[config.mk]
export PLATFORM = ihp-sg13g2
export DESIGN_NAME = sdb_inner_adder
export DESIGN_NICKNAME = d
export VERILOG_FILES = /design/src/rtl/sdb_pkg.sv /design/src/rtl/sdb_select_block.sv /design/src/rtl/sdb_inner_adder.sv
export SDC_FILE = /design/constraint.sdc
export NUM_CORES = 1
export LEC_CHECK = 0
export ABC_AREA = 1
export BUFFER_PORTS_ARGS = -buffer_cell sg13g2_buf_1
export CAP_MARGIN = 20
export CORE_MARGIN = 18
export CORE_UTILIZATION = 40
export DETAILED_ROUTE_END_ITERATION = 10
export PLACE_DENSITY_LB_ADDON = 0.12
export SYNTH_ARGS = -nofsm -noshare
export SYNTH_HDL_FRONTEND = slang
export SYNTH_HIERARCHICAL = 1
export SYNTH_SLANG_ARGS = --single-unit
[constraint.sdc]
create_clock -name clk -period 2.65 [get_ports clk]
set_input_delay 0.795 -clock clk [delete_from_list [all_inputs] [get_ports clk]]
set_output_delay 0.795 -clock clk [all_outputs]
set_load 0.005 [all_outputs]
[src/rtl/sdb_pkg.sv]
// sdb_pkg: shared defaults and reference arithmetic for the carry-select adder datapath
package sdb_pkg;
    localparam int DEF_WIDTH = 8;
    localparam int DEF_BLOCK = 4;
    function automatic logic [DEF_WIDTH:0] ref_add(
        input logic [DEF_WIDTH-1:0] a,
        input logic [DEF_WIDTH-1:0] b,
        input logic                 c_in
    );
        return {1'b0, a} + {1'b0, b} + {{DEF_WIDTH{1'b0}}, c_in};
    endfunction
endpackage

[src/rtl/sdb_select_block.sv]
// sdb_select_block: dual ripple over one sub-block, selected by the incoming block carry
module sdb_select_block #(
    parameter int BLOCK = 4
) (
    input  logic [BLOCK-1:0] g,
    input  logic [BLOCK-1:0] p,
    input  logic             c_in,
    output logic [BLOCK-1:0] sum,
    output logic             c_out
);
    logic [BLOCK:0]   c0, c1;
    logic [BLOCK-1:0] sum0, sum1;
    logic             cout0, cout1;
    always_comb begin
        c0 = '0;
        c1 = '0;
        c1[0] = 1'b1;
        for (int i = 0; i < BLOCK; i++) begin
            c0[i+1] = g[i] | (p[i] & c0[i]);
            c1[i+1] = g[i] | (p[i] & c1[i]);
        end
    end
    assign sum0  = p ^ c0[BLOCK-1:0];
    assign sum1  = p ^ c1[BLOCK-1:0];
    assign cout0 = c0[BLOCK];
    assign cout1 = c1[BLOCK];
    assign sum   = c_in ? sum1 : sum0;
    assign c_out = c_in ? cout1 : cout0;
endmodule

[src/rtl/sdb_inner_adder.sv]
// sdb_inner_adder: registered carry-select adder segment with propagate-vector consistency flag
module sdb_inner_adder
    import sdb_pkg::*;
#(
    parameter int WIDTH = DEF_WIDTH,
    parameter int BLOCK = DEF_BLOCK
) (
    input  logic             clk,
    input  logic             rst,
    input  logic             in_valid,
    input  logic [WIDTH-1:0] a,
    input  logic [WIDTH-1:0] b,
    input  logic [WIDTH-1:0] p,
    input  logic             c_in,
    output logic             out_valid,
    output logic [WIDTH-1:0] s,
    output logic             c_out,
    output logic             p_err
);
    localparam int NB = WIDTH / BLOCK;
    logic [WIDTH-1:0] g, s_d, s_q;
    logic [NB:0]      bc;
    logic             valid_q, c_d, c_q, err_d, err_q;
    assign g     = a & b;
    assign bc[0] = c_in;
    for (genvar k = 0; k < NB; k++) begin : g_blk
        sdb_select_block #(.BLOCK(BLOCK)) u_blk (
            .g    (g[k*BLOCK +: BLOCK]),
            .p    (p[k*BLOCK +: BLOCK]),
            .c_in (bc[k]),
            .sum  (s_d[k*BLOCK +: BLOCK]),
            .c_out(bc[k+1])
        );
    end
    assign c_d   = bc[NB];
    // the sum uses the supplied p as-is; a bad p is only flagged, never corrected
    assign err_d = p != (a ^ b);
    always_ff @(posedge clk or posedge rst) begin
        if (rst) begin
            valid_q <= 1'b0;
            s_q     <= '0;
            c_q     <= 1'b0;
            err_q   <= 1'b0;
        end else begin
            valid_q <= in_valid;
            if (in_valid) begin
                s_q   <= s_d;
                c_q   <= c_d;
                err_q <= err_d;
            end
        end
    end
    assign out_valid = valid_q;
    assign s         = s_q;
    assign c_out     = c_q;
    assign p_err     = err_q;
endmodule

=== After elaboration in Yosys (flattened, before gate mapping) ===
Index checks and enable logic that the tools add are counted.

* Bits in registers: 11
* Bits in latches: 0
* Bits in writable memories: 0
* Memory bits (read-only): 0
* Input port bits: 28
* Output and inout bits: 11
* Logic and storage cells: 41
* Memories kept: 0

* Add/sub/neg operators: 0
* Multipliers: 0
* Divide/modulo/power cells: 0
* $lt $le $gt $ge: 0
* Eq/ne operators: 1
* Shift-type cells: 0
* Mux-type cells: 4
* Bitwise logic cells: 32
* Reduce and logical (&&, ||, !) cells: 0

{| class="wikitable"
|+ Operators by type and width
! operator !! number
|-
| $xor A4 B4 Y4 || 4
|-
| $or A1 B1 Y1 || 14
|-
| $and A1 B1 Y1 || 12
|-
| $and A8 B8 Y8 || 1
|-
| $mux W4 || 2
|-
| $ne A8 B8 Y1 || 1
|-
| $xor A8 B8 Y8 || 1
|-
| $mux W1 || 2
|}

=== Depth between registers and ports, before layout ===
Gate-level depths: netlist of the first run.

* Word-level depth: 10
* Depth in mapped cells: 19
* Mapped depth without buffers: 19

=== By module ===
The synthesis of the first run kept the hierarchy.

{| class="wikitable"
|+ Modules (own cells, without submodules)
! module !! instances !! cells an instance !! area an instance (sq um) !! seq. area each (sq um)
|-
| sdb_inner_adder || 1 || 83 || 1,222.9 || 538.9
|-
| sdb_select_block || 2 || 19 || 179.6 || 0.0
|}

=== Worst setup path before layout of the first run ===
OpenSTA, ideal clock, no wires.

* Path kind: input-to-reg
* From: in b[0]
* To: reg c_q, in the netlist c_out
* Setup time: 122 ps
* Arrival time: 1,656 ps
* Data required time: 2,528 ps
* Path slack: 873 ps
* Cell stages on the path: 19
* Buffers on the path: 0
* Cells stage by stage: nand2_1 > inv_1 > inv_4 > nand2_2 > nand2_2 > nand2_2 > nand2_2 > nand2_2 > nand2_1 > nand2_1 > nand2_2 > nand2_2 > nand2_2 > nand2_2 > nand2_2 > nand2_2 > nand2_1 > nand2_1 > mux2_1

* Longest elaborated chain between the ends: 10
* Elaborated cells between the ends (all ways): 16
* Classes of those cells: 2 x mux; 14 x bitwise

{| class="wikitable"
|+ Ends and longest elaborated chain
! item !! line !! RTL
|-
| start, declared || sdb_inner_adder.sv:12 || <nowiki>input logic [WIDTH-1:0] b,</nowiki>
|-
| $and A8 B8 Y8 (*) || sdb_inner_adder.sv:24 || <nowiki>assign g = a & b;</nowiki>
|-
| via g[0] || sdb_inner_adder.sv:21 || <nowiki>logic [WIDTH-1:0] g, s_d, s_q;</nowiki>
|-
| $or A1 B1 Y1 || sdb_select_block.sv:20 || <nowiki>c1[i+1] = g[i] | (p[i] & c1[i]);</nowiki>
|-
| $and A1 B1 Y1 || sdb_select_block.sv:20 ||
|-
| $or A1 B1 Y1 || sdb_select_block.sv:20 ||
|-
| $and A1 B1 Y1 || sdb_select_block.sv:20 ||
|-
| $or A1 B1 Y1 || sdb_select_block.sv:20 ||
|-
| $and A1 B1 Y1 || sdb_select_block.sv:20 ||
|-
| $or A1 B1 Y1 || sdb_select_block.sv:20 ||
|-
| $mux W1 (*) || sdb_select_block.sv:28 || <nowiki>assign c_out = c_in ? cout1 : cout0;</nowiki>
|-
| via bc[1] || sdb_inner_adder.sv:22 || <nowiki>logic [NB:0] bc;</nowiki>
|-
| $mux W1 (*) || sdb_select_block.sv:28 ||
|-
| via bc[2] || sdb_inner_adder.sv:22 ||
|-
| end signal, assigned || sdb_inner_adder.sv:42 || <nowiki>c_q <= 1'b0;</nowiki>
|-
| end signal, assigned || sdb_inner_adder.sv:48 || <nowiki>c_q <= c_d;</nowiki>
|-
| end, declared || sdb_inner_adder.sv:23 || <nowiki>logic valid_q, c_d, c_q, err_d, err_q;</nowiki>
|}

The timed path passes the listed nets; every way through them passes the cells marked *.
A chain may end at the register's enable or synchronous reset.

=== Worst setup path after layout of the first run ===
* From: in a[0]
* To: reg c_q, in the netlist c_out

* Longest elaborated chain between the ends: 10
* Elaborated cells between the ends (all ways): 16
* Classes of those cells: 2 x mux; 14 x bitwise

{| class="wikitable"
|+ Ends and longest elaborated chain
! item !! line !! RTL
|-
| start, declared || sdb_inner_adder.sv:11 || <nowiki>input logic [WIDTH-1:0] a,</nowiki>
|-
| $and A8 B8 Y8 (*) || sdb_inner_adder.sv:24 ||
|-
| via g[0] || sdb_inner_adder.sv:21 ||
|-
| $or A1 B1 Y1 || sdb_select_block.sv:20 ||
|-
| $and A1 B1 Y1 || sdb_select_block.sv:20 ||
|-
| $or A1 B1 Y1 || sdb_select_block.sv:20 ||
|-
| $and A1 B1 Y1 || sdb_select_block.sv:20 ||
|-
| $or A1 B1 Y1 || sdb_select_block.sv:20 ||
|-
| $and A1 B1 Y1 || sdb_select_block.sv:20 ||
|-
| $or A1 B1 Y1 || sdb_select_block.sv:20 ||
|-
| $mux W1 (*) || sdb_select_block.sv:28 ||
|-
| via bc[1] || sdb_inner_adder.sv:22 ||
|-
| $mux W1 (*) || sdb_select_block.sv:28 ||
|-
| via bc[2] || sdb_inner_adder.sv:22 ||
|}

Marks and branches as above.

==> metrics.txt, run 1 <==
# TYPE chip_impl_metric gauge
chip_impl_info{name="run_status",value="finished clean"} 1
chip_impl_metric{name="critical_path_arrival",unit="ns"} 1.84
chip_impl_metric{name="syn_area_per_cell",unit="sq um"} 13.1
chip_impl_info{name="synth.largest_area_cell",value="sg13g2_dfrbpq_1"} 1
chip_impl_metric{name="clock_power_share",unit="%"} 14.0
chip_impl_info{name="root_buffer",value="sg13g2_buf_2"} 1
chip_impl_metric{name="tightest_slew",unit="ns"} 0.174
chip_impl_metric{name="layout.filler_cells",unit=""} 248
chip_impl_metric{name="inserted_diodes",unit=""} 0
chip_impl_info{name="cp-start-kind",value="input port"} 1
chip_impl_metric{name="netlist_instances",unit=""} 121
chip_impl_info{name="crit_path_start",value="a[0]"} 1
chip_impl_metric{name="area.sequential",unit="sq um"} 539
chip_impl_info{name="timing.hold.worst.start",value="s[6]"} 1
chip_impl_metric{name="critical_path_peak_fanout",unit=""} 2
chip_impl_metric{name="postRouteAntennaNets",unit=""} 0
chip_impl_metric{name="cts.reportedPaths.clkPinSlew",unit="ns"} 0.05
chip_impl_metric{name="power_leakage",unit="nW"} 122
chip_impl_metric{name="power_report.internal_total",unit="mW"} 0.317
chip_impl_metric{name="post-route-drc-count",unit=""} 0
chip_impl_metric{name="synth_top_area_share",unit="%"} 34.1
chip_impl_metric{name="clock_latency",unit="ns"} 0.16
chip_impl_metric{name="syn-cell-area",unit="sq um"} 1580
chip_impl_metric{name="fanout_violations",unit=""} 0
chip_impl_metric{name="layout_setup_ws",unit="ns"} 0.859
chip_impl_metric{name="pre_cts_ws",unit="ns"} 0.679
chip_impl_metric{name="max-cap-violations",unit=""} 0
chip_impl_info{name="cts_tree",value="done"} 1
chip_impl_metric{name="power.share.switching",unit="%"} 20.6
chip_impl_info{name="worstSetupPathType",value="in -> reg"} 1
chip_impl_metric{name="proportion_of_synthesized_chip_area_in_sequential_cells",unit="%"} 34.1
chip_impl_metric{name="postSynthRegisterBits",unit=""} 11
chip_impl_metric{name="overflow",unit=""} 0
chip_impl_metric{name="avgRoutedWirePerCell",unit="microns"} 16.9
chip_impl_metric{name="cts_max_path_buffers",unit=""} 2
chip_impl_metric{name="maximum_number_of_pins_on_one_net_before_global_route_repair",unit=""} 8
chip_impl_metric{name="ys_types",unit=""} 15
chip_impl_metric{name="fin_crit_sh",unit="%"} 67.6
chip_impl_metric{name="die_x_extent",unit="microns"} 98.9
chip_impl_metric{name="cts_sinks",unit=""} 11
chip_impl_metric{name="r2r_setup_slack",unit="ns"} 2.20
chip_impl_metric{name="cts_setup_buffers",unit=""} 0
chip_impl_metric{name="slew_headroom",unit="%"} 93.1
chip_impl_metric{name="cts_inserted_buffers",unit=""} 3
chip_impl_metric{name="io_buffers",unit=""} 38
chip_impl_metric{name="first_global_vias",unit=""} 784
chip_impl_metric{name="synthesis_warning_total",unit=""} 5
chip_impl_metric{name="fin_total_pwr",unit="mW"} 0.399
chip_impl_metric{name="post-route-cell-area",unit="sq um"} 1900
chip_impl_metric{name="number_of_antenna_violations_at_the_first_check_in_global_routing",unit=""} 0
chip_impl_info{name="highest-signal-layer",value="Metal3"} 1
chip_impl_metric{name="dr.first_iter.drc_count",unit=""} 17
chip_impl_info{name="critical_path.endpoint_type",value="register"} 1
chip_impl_metric{name="finalSetupViolations",unit=""} 0
chip_impl_metric{name="top_level_ports",unit=""} 39
chip_impl_metric{name="power_switching",unit="mW"} 0.0821
chip_impl_metric{name="fin_worst_skew",unit="ns"} 0
chip_impl_metric{name="slew_violations",unit=""} 0
chip_impl_metric{name="start_util",unit="%"} 41.9
chip_impl_metric{name="rows",unit=""} 16
chip_impl_info{name="grt_setup_unrepaired",value="false"} 1
chip_impl_metric{name="maxClockFrequency",unit="MHz"} 558
chip_impl_metric{name="wl_final",unit="microns"} 2770
chip_impl_metric{name="nets",unit=""} 193
chip_impl_metric{name="grt_first_pass_wirelength",unit="microns"} 4440
chip_impl_metric{name="combinationalPowerShare",unit="%"} 22.5
chip_impl_metric{name="layout-drive-gt1-share",unit="%"} 10.4
chip_impl_metric{name="tap-cell-count",unit=""} 0
chip_impl_metric{name="pwr_per_cell_area",unit="nW/um^2"} 211
chip_impl_metric{name="holdBufCountCts",unit=""} 0
chip_impl_metric{name="syn_to_final_growth",unit="%"} 19.8
chip_impl_metric{name="first_pass_iters",unit=""} 4
chip_impl_metric{name="multi_input_area",unit="sq um"} 871
chip_impl_metric{name="peakVddDrop",unit="uV"} 283
chip_impl_metric{name="placed_cell_area",unit="sq um"} 1860
chip_impl_info{name="critical_path.reg2reg.startpoint",value="p_err"} 1
chip_impl_metric{name="coreArea",unit="sq um"} 3770
chip_impl_metric{name="ctsHtreeMaxLevel",unit=""} 1
chip_impl_metric{name="routed-via-count",unit=""} 726
chip_impl_metric{name="routedLengthmetal2",unit="microns"} 1560
chip_impl_info{name="min-delay-path-class",value="reg -> reg"} 1
chip_impl_metric{name="groute.usage.overall",unit="%"} 4.14
chip_impl_metric{name="synthesis.nets",unit=""} 149
chip_impl_metric{name="detailed_placer_s_ending_hpwl",unit="microns"} 2580
chip_impl_metric{name="dr_wl_metal4",unit="microns"} 0
chip_impl_metric{name="hold_viol_final",unit=""} 0
chip_impl_metric{name="place_congestion",unit=""} 0.519
chip_impl_metric{name="required",unit="ns"} 2.70
chip_impl_metric{name="seq_power_share",unit="%"} 63.5
chip_impl_metric{name="die_h",unit="microns"} 98.9
chip_impl_metric{name="metal3RoutedLength",unit="microns"} 1210
chip_impl_metric{name="fp.dieArea",unit="sq um"} 9780
chip_impl_metric{name="post_cts_resize_count",unit=""} 0
chip_impl_metric{name="tns",unit="ns"} 0
chip_impl_info{name="ys_top_cells_by_area",value="sg13g2_dfrbpq_1, sg13g2_nand2_1, sg13g2_mux2_1, sg13g2_inv_1, sg13g2_nand2_2"} 1
chip_impl_metric{name="period_needed",unit="ns"} 1.79
chip_impl_metric{name="via_cell_ratio",unit=""} 4.43
layer usage:
layer	track usage (%)	vias up
Metal1	-	449
Metal2	10.7	277
Metal3	6.44	0
Metal4	0	0
Metal5	0	-
through the flow:
stage                     hold WS [ns]  std cells  utilization [%]
after floorplan                  0.307        121                -
after global placement           0.306        160             49.4
after detailed placement         0.308        160             49.4
after CTS                        0.327        164             50.2
after global routing             0.338        164             50.2
final                            0.320        164             50.2
layout make-up:
cell class	instances	share of cell area, %
Multi-Input combinational cell	81	45.9
Sequential cell	11	28.4
Timing Repair Buffer	40	15.3
Inverter	28	8.61
Clock buffer	3	1.44
Clock inverter	1	0.287
power by group through the flow:
stage | Clock [mW] | Combinational, mW | Sequential [mW]
6_report | 0.0558 | 0.0900 | 0.254
5_1_grt | 0.0640 | 0.102 | 0.255
4_1_cts | 0.0568 | 0.0925 | 0.254
3_5_place_dp | 0 | 0.0923 | 0.258
3_3_place_gp | 0 | 0.0902 | 0.257
2_1_floorplan | 0 | 0.0547 | 0.257
registers in the layout, summed over array words and instances, names as in the netlist:
name,cells
c_out,1
out_valid,1
p_err,1
s,8
layout by cell type, fill, tap and decap left out:
master / count
sg13g2_buf_2: 3
sg13g2_nor2b_1: 2
sg13g2_inv_4: 2
sg13g2_buf_1: 40
sg13g2_xnor2_1: 8
sg13g2_nand3_1: 5
sg13g2_inv_1: 27
sg13g2_o21ai_1: 1
sg13g2_xor2_1: 9
sg13g2_nand2_2: 12
sg13g2_mux2_1: 9
sg13g2_nor3_1: 1
sg13g2_nand2_1: 29
sg13g2_nor2_1: 4
sg13g2_dfrbpq_1: 11
sg13g2_or2_1: 1
final timing paths:
path | endpoint | cells after the start
worst max-delay path | c_out | 20
worst min-delay path | s[6] | 1
worst max register to register | p_err | 2
worst min register to register | s[6] | 1
max in group asynchronous | s[6] | 3
min in group asynchronous | s[0] | 2
worst max-delay path, stage by stage:
cell and delay (ns):
sg13g2_buf_1 0.07, sg13g2_nand2_1 0.04, sg13g2_inv_1 0.05, sg13g2_inv_4 0.03, sg13g2_nand2_2 0.06, sg13g2_nand2_2 0.04, sg13g2_nand2_2 0.06, sg13g2_nand2_2 0.04
sg13g2_nand2_2 0.05, sg13g2_nand2_1 0.04, sg13g2_nand2_1 0.08, sg13g2_nand2_2 0.05, sg13g2_nand2_2 0.06, sg13g2_nand2_2 0.04, sg13g2_nand2_2 0.06, sg13g2_nand2_2 0.04
sg13g2_nand2_2 0.05, sg13g2_nand2_1 0.04, sg13g2_nand2_1 0.05, sg13g2_mux2_1 0.11
cell usage after synthesis:
master / n
sg13g2_inv_1: 26
sg13g2_xnor2_1: 8
sg13g2_inv_4: 2
sg13g2_nand3_1: 5
sg13g2_nand2_1: 29
sg13g2_dfrbpq_1: 11
sg13g2_o21ai_1: 1
sg13g2_nor2b_1: 2
sg13g2_nor3_1: 1
sg13g2_or2_1: 1
sg13g2_xor2_1: 9
sg13g2_nor2_1: 4
sg13g2_nand2_2: 12
sg13g2_mux2_1: 9
sg13g2_buf_2: 1
cells by family (layout without fill, tap and decap cells):
kind of cell	Yosys count	in the layout	share of synthesized area [%]
multiplexers	9	9	10.3
AO/OA/AOI/OAI	1	1	0.573
AND/OR/NAND/NOR	54	54	28.6
buffers and inverters	29	72	10.9
XOR/XNOR	17	17	15.6
flip-flops	11	11	34.1
(Power assumes the default switching activity.)
==> run 2: changes to the inputs <==
==> constraint.sdc (replaced) <==
create_clock -name clk -period 1.65 [get_ports clk]
set_input_delay 0.495 -clock clk [delete_from_list [all_inputs] [get_ports clk]]
set_output_delay 0.495 -clock clk [all_outputs]
set_load 0.005 [all_outputs]
==> run 2 against run 1 <==
Clock-buffer cell count unchanged. First-iteration DRC count increased by 140%. Non-clock buffer count increased by 2. Clock skew unchanged. Setup slack got worse by 0.66 ns. Wire length decreased by 0.22%. Largest power group unchanged. Highest routed layer is now Metal4.
==> metrics.txt, run 2 (synthesis results as in run 1) <==
# TYPE chip_impl_metric gauge
chip_impl_metric{name="hold_viol_final",unit=""} 0
chip_impl_info{name="cp-start-kind",value="input port"} 1
chip_impl_info{name="slowest_stage",value="sg13g2_mux2_1"} 1
chip_impl_metric{name="logic_depth_of_the_worst_register_to_register_path",unit=""} 2
chip_impl_info{name="cts_tree",value="done"} 1
chip_impl_metric{name="clock_latency",unit="ns"} 0.16
chip_impl_metric{name="via_cell_ratio",unit=""} 4.45
chip_impl_metric{name="tightest_slew",unit="ns"} 0.207
chip_impl_metric{name="layout-drive-gt1-share",unit="%"} 10.2
chip_impl_info{name="root_buffer",value="sg13g2_buf_2"} 1
chip_impl_metric{name="r2r_setup_slack",unit="ns"} 1.19
chip_impl_metric{name="nets",unit=""} 195
chip_impl_metric{name="slew_headroom",unit="%"} 91.7
chip_impl_info{name="whs_endpoint",value="s[3]"} 1
chip_impl_metric{name="slew_violations",unit=""} 0
chip_impl_metric{name="first_global_vias",unit=""} 794
chip_impl_metric{name="first_pass_iters",unit=""} 4
chip_impl_metric{name="start_util",unit="%"} 41.9
chip_impl_metric{name="coreArea",unit="sq um"} 3770
chip_impl_info{name="reg2reg_to",value="p_err"} 1
chip_impl_metric{name="layout_setup_ws",unit="ns"} 0.195
chip_impl_metric{name="required",unit="ns"} 1.70
chip_impl_metric{name="period_needed",unit="ns"} 1.46
chip_impl_metric{name="power_switching",unit="mW"} 0.132
chip_impl_metric{name="power.share.switching",unit="%"} 20.5
chip_impl_info{name="final_common_cell",value="sg13g2_buf_1"} 1
chip_impl_metric{name="power_report.internal_total",unit="mW"} 0.510
chip_impl_metric{name="power_leakage",unit="nW"} 119
chip_impl_metric{name="finalSetupViolations",unit=""} 0
chip_impl_info{name="min-delay-path-class",value="reg -> reg"} 1
chip_impl_metric{name="number_of_antenna_violations_at_the_first_check_in_global_routing",unit=""} 0
chip_impl_metric{name="cts_setup_buffers",unit=""} 0
chip_impl_metric{name="io_buffers",unit=""} 38
chip_impl_metric{name="seq_power_share",unit="%"} 63.4
chip_impl_metric{name="inserted_diodes",unit=""} 0
chip_impl_metric{name="grt_first_pass_wirelength",unit="microns"} 4490
chip_impl_info{name="grt_setup_unrepaired",value="false"} 1
chip_impl_info{name="critical_path.endpoint_type",value="register"} 1
chip_impl_metric{name="fin_crit_sh",unit="%"} 88.2
chip_impl_metric{name="area.sequential",unit="sq um"} 539
chip_impl_metric{name="critical_path_peak_fanout",unit=""} 2
chip_impl_metric{name="combinationalPowerShare",unit="%"} 22.8
chip_impl_metric{name="postRouteAntennaNets",unit=""} 0
chip_impl_info{name="critical_path.reg2reg.startpoint",value="p_err"} 1
chip_impl_metric{name="dr_wl_metal4",unit="microns"} 8
chip_impl_metric{name="peakVddDrop",unit="uV"} 1010
chip_impl_metric{name="groute.usage.overall",unit="%"} 4.20
chip_impl_metric{name="maximum_number_of_pins_on_one_net_before_global_route_repair",unit=""} 9
chip_impl_metric{name="pre_cts_ws",unit="ns"} -0.00154
chip_impl_metric{name="fanout_violations",unit=""} 0
chip_impl_metric{name="max-cap-violations",unit=""} 0
chip_impl_metric{name="layout.filler_cells",unit=""} 255
chip_impl_metric{name="cp_slowest_stage_delay",unit="ns"} 0.11
chip_impl_info{name="cp_common_cell",value="sg13g2_nand2_2"} 1
chip_impl_info{name="run_status",value="finished clean"} 1
chip_impl_info{name="crit_chain",value="buf_1 -> nand2_1 -> inv_1 -> inv_4 -> nand2_2 -> nand2_2 -> nand2_2 -> nand2_2 -> nand2_2 -> nand2_1 -> nand2_1 -> nand2_2 -> nand2_2 -> nand2_2 -> nand2_2 -> nand2_2 -> nand2_2 -> nand2_1 -> nand2_1 -> mux2_1"} 1
chip_impl_metric{name="worst-path-buf-inv",unit=""} 3
chip_impl_metric{name="post_cts_resize_count",unit=""} 0
chip_impl_metric{name="critical_path_arrival",unit="ns"} 1.51
chip_impl_metric{name="detailed_placer_s_ending_hpwl",unit="microns"} 2550
chip_impl_metric{name="multi_input_area",unit="sq um"} 871
chip_impl_metric{name="clock_power_share",unit="%"} 13.8
chip_impl_metric{name="overflow",unit=""} 0
chip_impl_metric{name="whs",unit="ns"} 0.322
chip_impl_metric{name="die_h",unit="microns"} 98.9
chip_impl_info{name="timing.hold.worst.start",value="s[3]"} 1
chip_impl_info{name="critical_path.top_delay_family",value="simple AND/OR/NAND/NOR gates"} 1
chip_impl_metric{name="die_x_extent",unit="microns"} 98.9
chip_impl_metric{name="avgRoutedWirePerCell",unit="microns"} 16.6
chip_impl_metric{name="cts_inserted_buffers",unit=""} 3
chip_impl_info{name="highest-signal-layer",value="Metal4"} 1
chip_impl_metric{name="whs_path_depth",unit=""} 1
chip_impl_metric{name="cts.reportedPaths.clkPinSlew",unit="ns"} 0.06
chip_impl_metric{name="routedLengthmetal2",unit="microns"} 1560
chip_impl_info{name="worstSetupPathType",value="in -> reg"} 1
chip_impl_metric{name="ctsHtreeMaxLevel",unit=""} 1
chip_impl_metric{name="dr.first_iter.drc_count",unit=""} 40
chip_impl_metric{name="pwr_per_cell_area",unit="nW/um^2"} 336
chip_impl_metric{name="post-route-drc-count",unit=""} 0
chip_impl_metric{name="metal3RoutedLength",unit="microns"} 1190
chip_impl_metric{name="tap-cell-count",unit=""} 0
chip_impl_metric{name="top_level_ports",unit=""} 39
chip_impl_metric{name="cts_sinks",unit=""} 11
chip_impl_metric{name="wl_final",unit="microns"} 2760
chip_impl_metric{name="fp.dieArea",unit="sq um"} 9780
chip_impl_metric{name="largest_reg_flops",unit=""} 8
chip_impl_info{name="final_cell_mix",value="sg13g2_buf_1, sg13g2_nand2_1, sg13g2_inv_1"} 1
chip_impl_metric{name="fin_worst_skew",unit="ns"} 0
chip_impl_metric{name="maxClockFrequency",unit="MHz"} 687
chip_impl_metric{name="cts_max_path_buffers",unit=""} 2
chip_impl_metric{name="syn_to_final_growth",unit="%"} 20.8
chip_impl_metric{name="holdBufCountCts",unit=""} 0
chip_impl_metric{name="routed-via-count",unit=""} 738
chip_impl_metric{name="rows",unit=""} 16
chip_impl_metric{name="place_congestion",unit=""} 0.515
run 2: final cells by class:
class                   count  share of cell area [%]
clock inverters             1                   0.285
flip-flops and latches     11                    28.2
repair buffers             42                    16.0
clock buffers               3                    1.42
multi-input cells          81                    45.6
inverters                  28                    8.55
run 2: worst max-delay path by stage:
stage,from,to,slack (ns),cells past startpoint
6_report,b[0],s[7],0.19,20
5_1_grt,b[0],c_out,0.06,20
4_1_cts,b[0],c_out,0.18,20
3_5_place_dp,b[0],c_out,-0.002,20
3_3_place_gp,b[0],s[7],0.04,20
2_1_floorplan,b[0],c_out,0.17,19
run 2: power groups by stage:
stage	Sequential (mW)	Combinational, mW	Clock, mW
3_5_place_dp	0.413	0.150	0
6_report	0.407	0.146	0.0888
2_1_floorplan	0.413	0.0879	0
3_3_place_gp	0.413	0.146	0
5_1_grt	0.410	0.166	0.103
4_1_cts	0.408	0.150	0.0903
run 2: through the flow:
stage	total power, mW	util, %	area [sq um]	std cells	setup TNS, ns
final	0.642	50.6	1910	166	0
after global routing	0.679	50.6	1910	166	0
after CTS	0.648	50.6	1910	166	0
after detailed placement	0.563	49.8	1880	162	-0.00154
after global placement	0.559	49.8	1880	162	0
after floorplan	0.500	-	1580	121	0
run 2: per-layer routing:
metal,track usage [%],vias up
Metal5,0,-
Metal1,-,452
Metal4,0,0
Metal2,10.8,282
Metal3,6.55,4
